--- src/rtl/rjsc5_pkg.sv ---
// Shared types and widths for the RJSC5 execute stage.
// RJSC5_EX_SLT_EN adds the SET state used by SLT/SLTU.
package rjsc5_pkg;

  localparam int unsigned HALF_W = 16;
  localparam int unsigned RD_W   = 5;

  typedef enum logic [2:0] {
    OP_ADD  = 3'd0,
    OP_SUB  = 3'd1,
    OP_AND  = 3'd2,
    OP_OR   = 3'd3,
    OP_XOR  = 3'd4,
    OP_SLT  = 3'd5,
    OP_SLTU = 3'd6,
    OP_RSVD = 3'd7
  } ex_op_t;

  typedef enum logic [1:0] {
    ST_IDLE = 2'd0,
`ifdef RJSC5_EX_SLT_EN
    ST_SET  = 2'd2,
`endif
    ST_HI   = 2'd1
  } ex_state_t;

  // Ops whose adder input B is inverted with a +1 carry into the low half.
  function automatic logic op_is_sub(input ex_op_t op);
    return (op == OP_SUB) || (op == OP_SLT) || (op == OP_SLTU);
  endfunction

  // Ops that write both halves directly from the datapath.
  function automatic logic op_is_base(input ex_op_t op);
    return (op == OP_ADD) || (op == OP_SUB) || (op == OP_AND) ||
           (op == OP_OR)  || (op == OP_XOR);
  endfunction

endpackage

--- src/rtl/half_addsub.sv ---
// Combinational half-word add/subtract with carry-in and carry-out.
module half_addsub #(
  parameter int unsigned W = 16
) (
  input  logic [W-1:0] i_a,
  input  logic [W-1:0] i_b,
  input  logic         i_sub,
  input  logic         i_cin,
  output logic [W-1:0] o_sum_c,
  output logic         o_cout_c
);

  logic [W-1:0] w_b;
  logic [W:0]   w_full;

  assign w_b    = i_sub ? ~i_b : i_b;
  assign w_full = {1'b0, i_a} + {1'b0, w_b} + (W+1)'(i_cin);
  assign {o_cout_c, o_sum_c} = w_full;

endmodule

--- src/rtl/ex_half_alu.sv ---
// Execute-stage ALU processing 32-bit operands as two 16-bit halves.
// Define RJSC5_EX_SLT_EN to enable SLT/SLTU (extra SET cycle).
module ex_half_alu #(
  parameter int unsigned HALF_W = 16
) (
  input  logic              clk,
  input  logic              reset,
  input  logic              ex_clken,
  input  logic              ex_valid,
  input  logic [2:0]        ex_op,
  input  logic [4:0]        ex_rd,
  input  logic [HALF_W+3:0] ex_src,
  input  logic [HALF_W-1:0] ex_src_b,
  output logic              ex_ready,
  output logic              rw_clken,
  output logic              rw_half,
  output logic [4:0]        rw_rd,
  output logic [HALF_W-1:0] rw_result
);
  import rjsc5_pkg::*;

  ex_state_t         r_state, w_state_nxt;
  ex_op_t            r_op, w_op_nxt, w_op;
  logic [RD_W-1:0]   r_rd, w_rd_nxt;
  logic              r_carry, w_carry_nxt;
  logic              r_ready, w_ready_nxt;
  logic              r_rw_clken, w_rw_clken_nxt;
  logic              r_rw_half, w_rw_half_nxt;
  logic [RD_W-1:0]   r_rw_rd, w_rw_rd_nxt;
  logic [HALF_W-1:0] r_rw_result, w_rw_result_nxt;
  logic [HALF_W-1:0] w_a, w_sum, w_alu;
  logic              w_sub, w_cin, w_cout;
  logic              w_unused_src;

  assign w_a          = ex_src[HALF_W-1:0];
  assign w_unused_src = ^ex_src[HALF_W+3:HALF_W];

  // The op comes from the port while accepting, from the latch in later steps.
  assign w_op  = (r_state == ST_IDLE) ? ex_op_t'(ex_op) : r_op;
  assign w_sub = op_is_sub(w_op);
  assign w_cin = (r_state == ST_IDLE) ? w_sub : r_carry;

  half_addsub #(.W(HALF_W)) u_addsub (
    .i_a      (w_a),
    .i_b      (ex_src_b),
    .i_sub    (w_sub),
    .i_cin    (w_cin),
    .o_sum_c  (w_sum),
    .o_cout_c (w_cout)
  );

  always_comb begin
    case (w_op)
      OP_AND:  w_alu = w_a & ex_src_b;
      OP_OR:   w_alu = w_a | ex_src_b;
      OP_XOR:  w_alu = w_a ^ ex_src_b;
      default: w_alu = w_sum;
    endcase
  end

`ifdef RJSC5_EX_SLT_EN
  logic r_lt, w_lt_nxt, w_lt_c;

  // Signed compare: differing signs decide directly, else the difference sign.
  assign w_lt_c = (w_op == OP_SLTU) ? ~w_cout :
                  (w_a[HALF_W-1] != ex_src_b[HALF_W-1]) ? w_a[HALF_W-1] : w_sum[HALF_W-1];
`endif

  always_comb begin
    w_state_nxt     = r_state;
    w_op_nxt        = r_op;
    w_rd_nxt        = r_rd;
    w_carry_nxt     = r_carry;
    w_rw_clken_nxt  = 1'b0;
    w_rw_half_nxt   = r_rw_half;
    w_rw_rd_nxt     = r_rw_rd;
    w_rw_result_nxt = r_rw_result;
`ifdef RJSC5_EX_SLT_EN
    w_lt_nxt        = r_lt;
`endif
    case (r_state)
      ST_IDLE: begin
        if (ex_valid) begin
          w_op_nxt        = w_op;
          w_rd_nxt        = ex_rd;
          w_carry_nxt     = w_cout;
          w_rw_clken_nxt  = op_is_base(w_op);
          w_rw_half_nxt   = 1'b0;
          w_rw_rd_nxt     = ex_rd;
          w_rw_result_nxt = w_alu;
          w_state_nxt     = ST_HI;
        end
      end
      ST_HI: begin
        w_rw_clken_nxt  = op_is_base(r_op);
        w_rw_half_nxt   = 1'b1;
        w_rw_rd_nxt     = r_rd;
        w_rw_result_nxt = w_alu;
        w_state_nxt     = ST_IDLE;
`ifdef RJSC5_EX_SLT_EN
        if ((r_op == OP_SLT) || (r_op == OP_SLTU)) begin
          w_rw_clken_nxt  = 1'b1;
          w_rw_result_nxt = '0;
          w_lt_nxt        = w_lt_c;
          w_state_nxt     = ST_SET;
        end
`endif
      end
`ifdef RJSC5_EX_SLT_EN
      ST_SET: begin
        w_rw_clken_nxt  = 1'b1;
        w_rw_half_nxt   = 1'b0;
        w_rw_rd_nxt     = r_rd;
        w_rw_result_nxt = {(HALF_W-1)'(0), r_lt};
        w_state_nxt     = ST_IDLE;
      end
`endif
      default: w_state_nxt = ST_IDLE;
    endcase
    w_ready_nxt = (w_state_nxt == ST_IDLE);
  end

  // Everything holds while the stage is stalled; only the write strobe drops.
  always_ff @(posedge clk or negedge reset) begin
    if (!reset) begin
      r_state     <= ST_IDLE;
      r_op        <= OP_ADD;
      r_rd        <= '0;
      r_carry     <= 1'b0;
      r_ready     <= 1'b1;
      r_rw_clken  <= 1'b0;
      r_rw_half   <= 1'b0;
      r_rw_rd     <= '0;
      r_rw_result <= '0;
`ifdef RJSC5_EX_SLT_EN
      r_lt        <= 1'b0;
`endif
    end else if (ex_clken) begin
      r_state     <= w_state_nxt;
      r_op        <= w_op_nxt;
      r_rd        <= w_rd_nxt;
      r_carry     <= w_carry_nxt;
      r_ready     <= w_ready_nxt;
      r_rw_clken  <= w_rw_clken_nxt;
      r_rw_half   <= w_rw_half_nxt;
      r_rw_rd     <= w_rw_rd_nxt;
      r_rw_result <= w_rw_result_nxt;
`ifdef RJSC5_EX_SLT_EN
      r_lt        <= w_lt_nxt;
`endif
    end else begin
      r_rw_clken  <= 1'b0;
    end
  end

  assign ex_ready  = r_ready;
  assign rw_clken  = r_rw_clken;
  assign rw_half   = r_rw_half;
  assign rw_rd     = r_rw_rd;
  assign rw_result = r_rw_result;

endmodule

--- config.mk ---
export PLATFORM = asap7
export DESIGN_NAME = ex_half_alu
export DESIGN_NICKNAME = d
export VERILOG_FILES = /design/src/rtl/rjsc5_pkg.sv /design/src/rtl/half_addsub.sv /design/src/rtl/ex_half_alu.sv
export SDC_FILE = /design/constraint.sdc
export NUM_CORES = 1
export LEC_CHECK = 0
export BUFFER_PORTS_ARGS = -buffer_cell BUFx2_ASAP7_75t_R
export CAP_MARGIN = 15
export CORE_MARGIN = 1
export CORE_UTILIZATION = 35
export CORNER = BC
export DETAILED_ROUTE_END_ITERATION = 10
export MAX_ROUTING_LAYER = M5
export PLACE_DENSITY = 0.61
export SYNTH_ARGS = -nofsm -noshare
export SYNTH_HDL_FRONTEND = slang
export SYNTH_SLANG_ARGS = --single-unit
--- constraint.sdc ---
# times in ps, capacitances in fF
create_clock -name clk -period 530 [get_ports clk]
set_input_delay 0 -clock clk [delete_from_list [all_inputs] [get_ports clk]]
set_output_delay 0 -clock clk [all_outputs]
set_load 3 [all_outputs]
==> flow_metrics.env, run 1 <==
export IMPL_status="finished, final reports clean"
export IMPL_postSynthRegisterBits=34
export IMPL_arrival_ps=516
export IMPL_hold_viol=0
export IMPL_h_tree_depth=2
export IMPL_nFillCells=919
export IMPL_fp_dieW_um=15.2
export IMPL_drv_cap=0
export IMPL_clockBufferDepth=2
export IMPL_port_buffer_count=67
export IMPL_worst_pin_slew_ps=149
export IMPL_io_pins=72
export IMPL_fin_tns_setup_ps=0
export IMPL_slew_violations=0
export IMPL_gp_congestion=0.621
export IMPL_grt_pass1_wl_um=2140
export IMPL_num_vias=4668
export IMPL_holdWs_ps=2.94
export IMPL_hold_path_class="input port to flip-flop"
export IMPL_synth_main_ff_cell="DFFASRHQNx1"
export IMPL_syn_to_final_growth_pct=15.7
export IMPL_critical_path_required_ps=560
export IMPL_track_usage=0.0931
export IMPL_fp_dieH_um=15.2
export IMPL_initial_core_util=0.356
export IMPL_ys_seq_area_frac=0.213
export IMPL_synth_comb_area_leader="compound AO/OA/AOI/OAI gates"
export IMPL_synth_async_reset_ratio=1.00
export IMPL_fp_dieArea_sq_um=230
export IMPL_grt_pass1_vias=4414
export IMPL_dp_worst_setup_slack_ps=50.1
export IMPL_rsz0062_at_grt="false"
export IMPL_grt_overflow_total=0
export IMPL_dp_hpwl_um=992
export IMPL_critical_path_class="flip-flop to flip-flop"
export IMPL_synthAdderAreaFrac=0.0414
export IMPL_final_cells=692
export IMPL_fin_ws_ps=43.7
export IMPL_synth_simple_area_share=0.188
export IMPL_wire_per_inst_um=1.92
export IMPL_grt_max_degree=34
export IMPL_numCtsBuffers=5
export IMPL_wl_m3_um=649
export IMPL_drt_initial_drc_count=108
export IMPL_routed_via_density=6.75
export IMPL_drt_m2_wl_um=552
export IMPL_setup_viol=0
export IMPL_cts_root_buf="BUFx4"
export IMPL_final_common_cell="BUFx2"
export IMPL_wirelength_um=1330
export IMPL_syn_inst=484
export IMPL_placed_area_sq_um=66.6
export IMPL_fin_area_sq_um=70.1
export IMPL_synth_compound_area_frac=0.316
export IMPL_antennaDiodeCount=0
export IMPL_cts_sinks=34
export IMPL_skew_ps=2.67
export IMPL_synth_avg_cell_area_sq_um=0.125
export IMPL_layout_common_cells="BUFx2 (104), INVx1 (58), AO21x1 (49)"
export IMPL_yosys_warnings=1
export IMPL_post_route_cells_drive_above_1_share=0.492
export IMPL_maxSlewHeadroom=0.533
export IMPL_synth_xor_area_frac=0.142
export IMPL_drc=0
export IMPL_power_density_nw_per_um2=8710
export IMPL_cts_tree="done"
export IMPL_dp_cells=647
export IMPL_core_area_sq_um=170
export IMPL_regToRegSetupSlack_ps=44
export IMPL_fin_crit_sh=0.917
export IMPL_clock_latency_ps=43
export IMPL_period_needed_ps=486
export IMPL_p_leak_nw=40.5
export IMPL_nNetsFinal=645
export IMPL_ant_nets=0
export IMPL_synthesis_area_sq_um=60.5
export IMPL_crit_fanout=16
export IMPL_peakVddDrop_uv=1660
export IMPL_startpoint_type="flip-flop"
export IMPL_synthDistinctLibCells=49
export IMPL_wl_m4_um=86
export IMPL_path_clk_slew_ps=18
export IMPL_drt_pass1_iter_count=4
export IMPL_crit_path_end_kind="flip-flop"
export IMPL_rows=48
export IMPL_timing_fmax_ghz=2.06
==> kinds of logic (layout without fill, tap and decap cells) <==
kind of cell,after synthesis,count (layout)
buffers and inverters,96,175
XOR/XNOR,53,53
AND/OR/NAND/NOR,122,122
flip-flops,34,34
other,1,34
adder cells (fa/ha/maj),18,18
AO/OA/AOI/OAI,160,160
==> final timing paths <==
kind	endpoint	cells past startpoint	from
min in group asynchronous	ex_ready	6	reset
hold / removal	rw_half	5	ex_clken
max in group asynchronous	rw_result[7]	6	reset
hold reg to reg	rw_rd[3]	1	rw_rd[3]
setup / recovery	r_carry	16	r_state[0]
setup reg to reg	r_carry	16	r_state[0]
==> cells in the mapped netlist (all sizes together), types with 4 or more instances <==
cell	instances	area share
INV	58	0.042
AO21	50	0.072
BUF	38	0.058
DFFASRHQN	34	0.21
XNOR2	34	0.091
AND2	29	0.043
OA211	28	0.054
NAND2	21	0.031
OA21	20	0.034
AO221	19	0.046
XOR2	19	0.051
OR2	17	0.026
MAJ	16	0.035
NOR2	16	0.024
AND3	13	0.019
OR3	11	0.016
AOI21	9	0.017
AO22	7	0.016
AND4	6	0.010
AOI211	5	0.014
OA22	5	0.012
AO32	4	0.0077
OR4	4	0.0067
==> registers in the layout (all words and copies together), names as in the netlist <==
register and flops:
rw_result 16, r_rd 5, rw_rd 5, r_op 3, ex_ready 1, r_carry 1, r_state 1, rw_clken 1
rw_half 1
==> per-stage QoR <==
stage / power, mW / utilization
floorplan: 0.485 / -
global placement: 0.537 / 0.392
detailed placement: 0.540 / 0.392
CTS: 0.614 / 0.412
global route: 0.634 / 0.412
finish: 0.610 / 0.412
==> where the power goes <==
group          internal [mW]  total (mW)  switching (mW)  leakage [nW]
registers              0.130       0.146          0.0158          4.07
clock network         0.0260      0.0646          0.0386         0.560
logic                  0.209       0.400           0.191          35.9
total                  0.365       0.610           0.245          40.5
==> routing by layer <==
layer,GRT usage,part of all wire,vias up
M7,-,0,-
M6,-,0,0
M5,0.0162,0.028,0
M4,0.0135,0.065,37
M3,0.148,0.49,212
M2,0.169,0.42,2556
M1,-,-,1863
==> what timing repair did <==
| item | in CTS | in global routing |
|---|---|---|
| setup buffers | 0 | 0 |
| hold buffers | 37 | 0 |
| endpoints found under the hold margin | 52 | 0 |
| gates resized for setup | 0 | 0 |
==> area by class of cell <==
cell class / count / area [sq um] / share of cell area
multi-input cells: 353 / 41.6 / 0.593
flip-flops and latches: 34 / 12.9 / 0.184
repair buffers: 109 / 8.02 / 0.114
well taps: 96 / 2.80 / 0.0400
inverters: 58 / 2.54 / 0.0362
tie cells: 34 / 1.49 / 0.0212
clock buffers: 5 / 0.510 / 0.00728
clock inverters: 3 / 0.248 / 0.00354
==> worst max-delay path, cell delays in order, from the launching register on <==
cell and delay [ps]:
DFFASRHQNx1 44, BUFx3 29, OR2x2 27, AO211x2 31, OA21x2 23, XNOR2x2 28
FAx1 34, FAx1 44, OA211x2 37, AO221x1 25, NOR3x1 10, OA211x2 24
AO211x2 24, AO21x2 19, AO221x1 29, AND4x1 23, OA21x2 15
Note: power is estimated with default switching activity, not from simulation.
==> run 2: changes to the inputs <==
Settings changed: ABC_AREA from default to 1, CORE_MARGIN 1 to 3, SLEW_MARGIN from default to 15.
==> run 2 against run 1 <==
Hold slack got worse by 1.4 ps. Combinational power up 16%. Critical endpoint is now rw_result[14]. Setup slack gained 70 ps. Sequential share of layout area fell by 1.8 points. Utilization is 2.2 points higher. Clock power up 3.6%. Routed wire length increased by 27%. Die area up 67%. Global-route usage is 2.5 points lower.
==> flow_metrics.env, run 2 <==
export IMPL_skew_ps=3.28
export IMPL_critical_path_required_ps=561
export IMPL_crit_path_end_kind="flip-flop"
export IMPL_critical_path_class="flip-flop to flip-flop"
export IMPL_crit_slowest_cell="DFFASRHQNx1"
export IMPL_arrival_ps=447
export IMPL_drt_pass1_iter_count=4
export IMPL_port_buffer_count=67
export IMPL_path_clk_slew_ps=19
export IMPL_fp_dieH_um=19.6
export IMPL_wl_m4_um=117
export IMPL_wirelength_um=1690
export IMPL_rows=49
export IMPL_yosysTopAreaCellShare=0.200
export IMPL_hold_viol=0
export IMPL_synthDistinctLibCells=34
export IMPL_wl_m3_um=829
export IMPL_cts_root_buf="BUFx4"
export IMPL_synthesis_area_sq_um=64.6
export IMPL_reg2reg_to="rw_result[14]"
export IMPL_routed_via_density=6.49
export IMPL_cp_cell_sequence="NAND2x1, OAI21x1, OAI21x1, NAND2x1, XOR2x2, FAx1, FAx1, INVx1, NAND3x1, OAI21x1, AOI21x1, OAI21x1, AOI21x1, NAND2x1, AOI21x1"
export IMPL_fp_dieW_um=19.6
export IMPL_cts_tree="done"
export IMPL_grt_pass1_vias=5138
export IMPL_synth_top_cell_by_area="DFFASRHQNx1"
export IMPL_post_route_cells_drive_above_1_share=0.288
export IMPL_holdPathEnd="rw_result[0]"
export IMPL_crit_fanout=17
export IMPL_antennaDiodeCount=0
export IMPL_track_usage=0.0683
export IMPL_rsz0062_at_grt="false"
export IMPL_status="finished, final reports clean"
export IMPL_syn_to_final_growth_pct=20.4
export IMPL_timing_fmax_ghz=2.40
export IMPL_setup_viol=0
export IMPL_drv_cap=0
export IMPL_dp_cells=747
export IMPL_syn_inst=565
export IMPL_nFillCells=1002
export IMPL_drc=0
export IMPL_numCtsBuffers=5
export IMPL_postSynthRegisterBits=34
export IMPL_fin_crit_sh=0.785
export IMPL_grt_pass1_wl_um=2630
export IMPL_largest_reg_flops=16
export IMPL_postCtsResizedCells=0
export IMPL_core_area_sq_um=179
export IMPL_layout_common_cells="BUFx2 (135), INVx1 (93), OAI21x1 (70)"
export IMPL_grt_overflow_total=0
export IMPL_grt_max_degree=34
export IMPL_yosys_warnings=1
export IMPL_fin_tns_setup_ps=0
export IMPL_ant_nets=0
export IMPL_synthTopCellsByCount="INVx1 (93), OAI21x1 (70), NAND2x1 (67)"
export IMPL_highest_layer="M5"
export IMPL_min_delay_start="ex_src[0]"
export IMPL_clock_latency_ps=44
export IMPL_cpMostUsedCell="OAI21x1"
export IMPL_maxSlewHeadroom=0.496
export IMPL_synth_async_reset_ratio=1.00
export IMPL_synth_main_ff_cell="DFFASRHQNx1"
export IMPL_peakVddDrop_uv=2270
export IMPL_final_cells=823
export IMPL_dp_hpwl_um=1340
export IMPL_initial_core_util=0.360
export IMPL_yosysMostFrequentCell="INVx1"
export IMPL_regToRegSetupSlack_ps=114
export IMPL_rr_worst_depth=15
export IMPL_clockBufferDepth=2
export IMPL_gp_congestion=0.613
export IMPL_ys_seq_area_frac=0.200
export IMPL_hold_path_class="input port to flip-flop"
export IMPL_final_common_cell="BUFx2"
export IMPL_r2r_start="r_state[0]"
export IMPL_power_density_nw_per_um2=8710
export IMPL_cp_top_family="compound AO/OA/AOI/OAI gates"
export IMPL_p_leak_nw=40.0
export IMPL_drt_initial_drc_count=72
export IMPL_nNetsFinal=774
export IMPL_drt_m2_wl_um=638
export IMPL_period_needed_ps=416
export IMPL_synthTopCellsByArea="DFFASRHQNx1 (20%), OAI21x1 (13%), AOI21x1 (11%), NAND2x1 (9.1%), NOR2x1 (8.5%)"
export IMPL_slowest_delay_ps=89
export IMPL_wire_per_inst_um=2.05
export IMPL_synth_avg_cell_area_sq_um=0.114
export IMPL_cts_setup_buffers=0
export IMPL_num_vias=5338
export IMPL_io_pins=72
export IMPL_hold_depth=4
export IMPL_critPathBufInv=1
export IMPL_worst_pin_slew_ps=161
export IMPL_startpoint_type="flip-flop"
export IMPL_fp_dieArea_sq_um=384
export IMPL_cts_sinks=34
export IMPL_h_tree_depth=2
export IMPL_slew_violations=0
## run 2: cell types whose count changed after synthesis, sizes merged, moves of 17 or more
cell,delta
OAI21,+69
NAND2,+52
NOR2,+52
AOI21,+50
INV,+36
XNOR2,-33
NAND3,+23
OA211,-21
AO221,-19
AO21,-17
XOR2,-17
## run 2: worst max-delay path by stage
| stage | from | end | slack, ps | cells past startpoint |
|---|---|---|---|---|
| 2_1_floorplan | r_state[0] | rw_result[14] | 149 | 18 |
| 3_3_place_gp | r_state[0] | rw_result[14] | 124 | 15 |
| 3_5_place_dp | r_state[0] | rw_result[14] | 115 | 15 |
| 4_1_cts | r_state[0] | rw_result[14] | 111 | 15 |
| 5_1_grt | r_state[0] | rw_result[14] | 97 | 15 |
| 6_report | r_state[0] | rw_result[14] | 114 | 15 |
## run 2: power by group
group / internal, mW / total [mW] / switching, mW / leakage, nW
clock: 0.0262 / 0.0669 / 0.0407 / 0.560
sequential: 0.129 / 0.147 / 0.0180 / 4.03
combinational: 0.176 / 0.464 / 0.288 / 35.4
total: 0.330 / 0.677 / 0.347 / 40.0
## run 2: what timing repair did
| action | in CTS | in global routing |
|---|---|---|
| endpoints found under the hold margin | 64 | 0 |
| endpoints found under the setup margin | 0 | 0 |
| hold buffers | 68 | 0 |
## run 2: tightest hold or removal path: stages
cell and delay [ps]:
BUFx2 12, AND3x1 12, OR3x1 19, AO22x1 14
## run 2: cell families after synthesis
family,after synthesis,share of synthesized area
AO/OA/AOI/OAI,208,0.373
flip-flops,34,0.200
adder cells (fa/ha/maj),2,0.00632
other,1,0.000677
buffers and inverters,117,0.100
XOR/XNOR,3,0.00745
AND/OR/NAND/NOR,200,0.313
## run 2: cell type report
cell class / count / area [sq um] / share of cell area
Inverter: 94 / 4.13 / 0.0531
Multi-Input combinational cell: 413 / 45.2 / 0.581
Tie cell: 34 / 1.49 / 0.0191
Sequential cell: 34 / 12.9 / 0.166
Tap cell: 98 / 2.86 / 0.0368
Timing Repair Buffer: 142 / 10.5 / 0.134
Clock buffer: 5 / 0.510 / 0.00656
Clock inverter: 3 / 0.248 / 0.00319
## run 2: per-layer routing
metal | vias to the layer above | track usage
M1 | 2141 | -
M2 | 2919 | 0.111
M3 | 228 | 0.109
M4 | 50 | 0.0129
M5 | 0 | 0.0221
M6 | 0 | -
M7 | - | -
## run 2: per-stage QoR
step	setup slack (ps)	total power [mW]	hold slack [ps]	instance area [sq um]	utilization
after floorplan	149	0.520	-25.8	66.0	-
after detailed placement	115	0.596	16.2	72.0	0.402
after CTS	111	0.683	0.00543	77.8	0.434
final	114	0.677	1.54	77.8	0.434
after global routing	96.6	0.707	0.454	77.8	0.434
after global placement	124	0.590	16.5	72.0	0.402
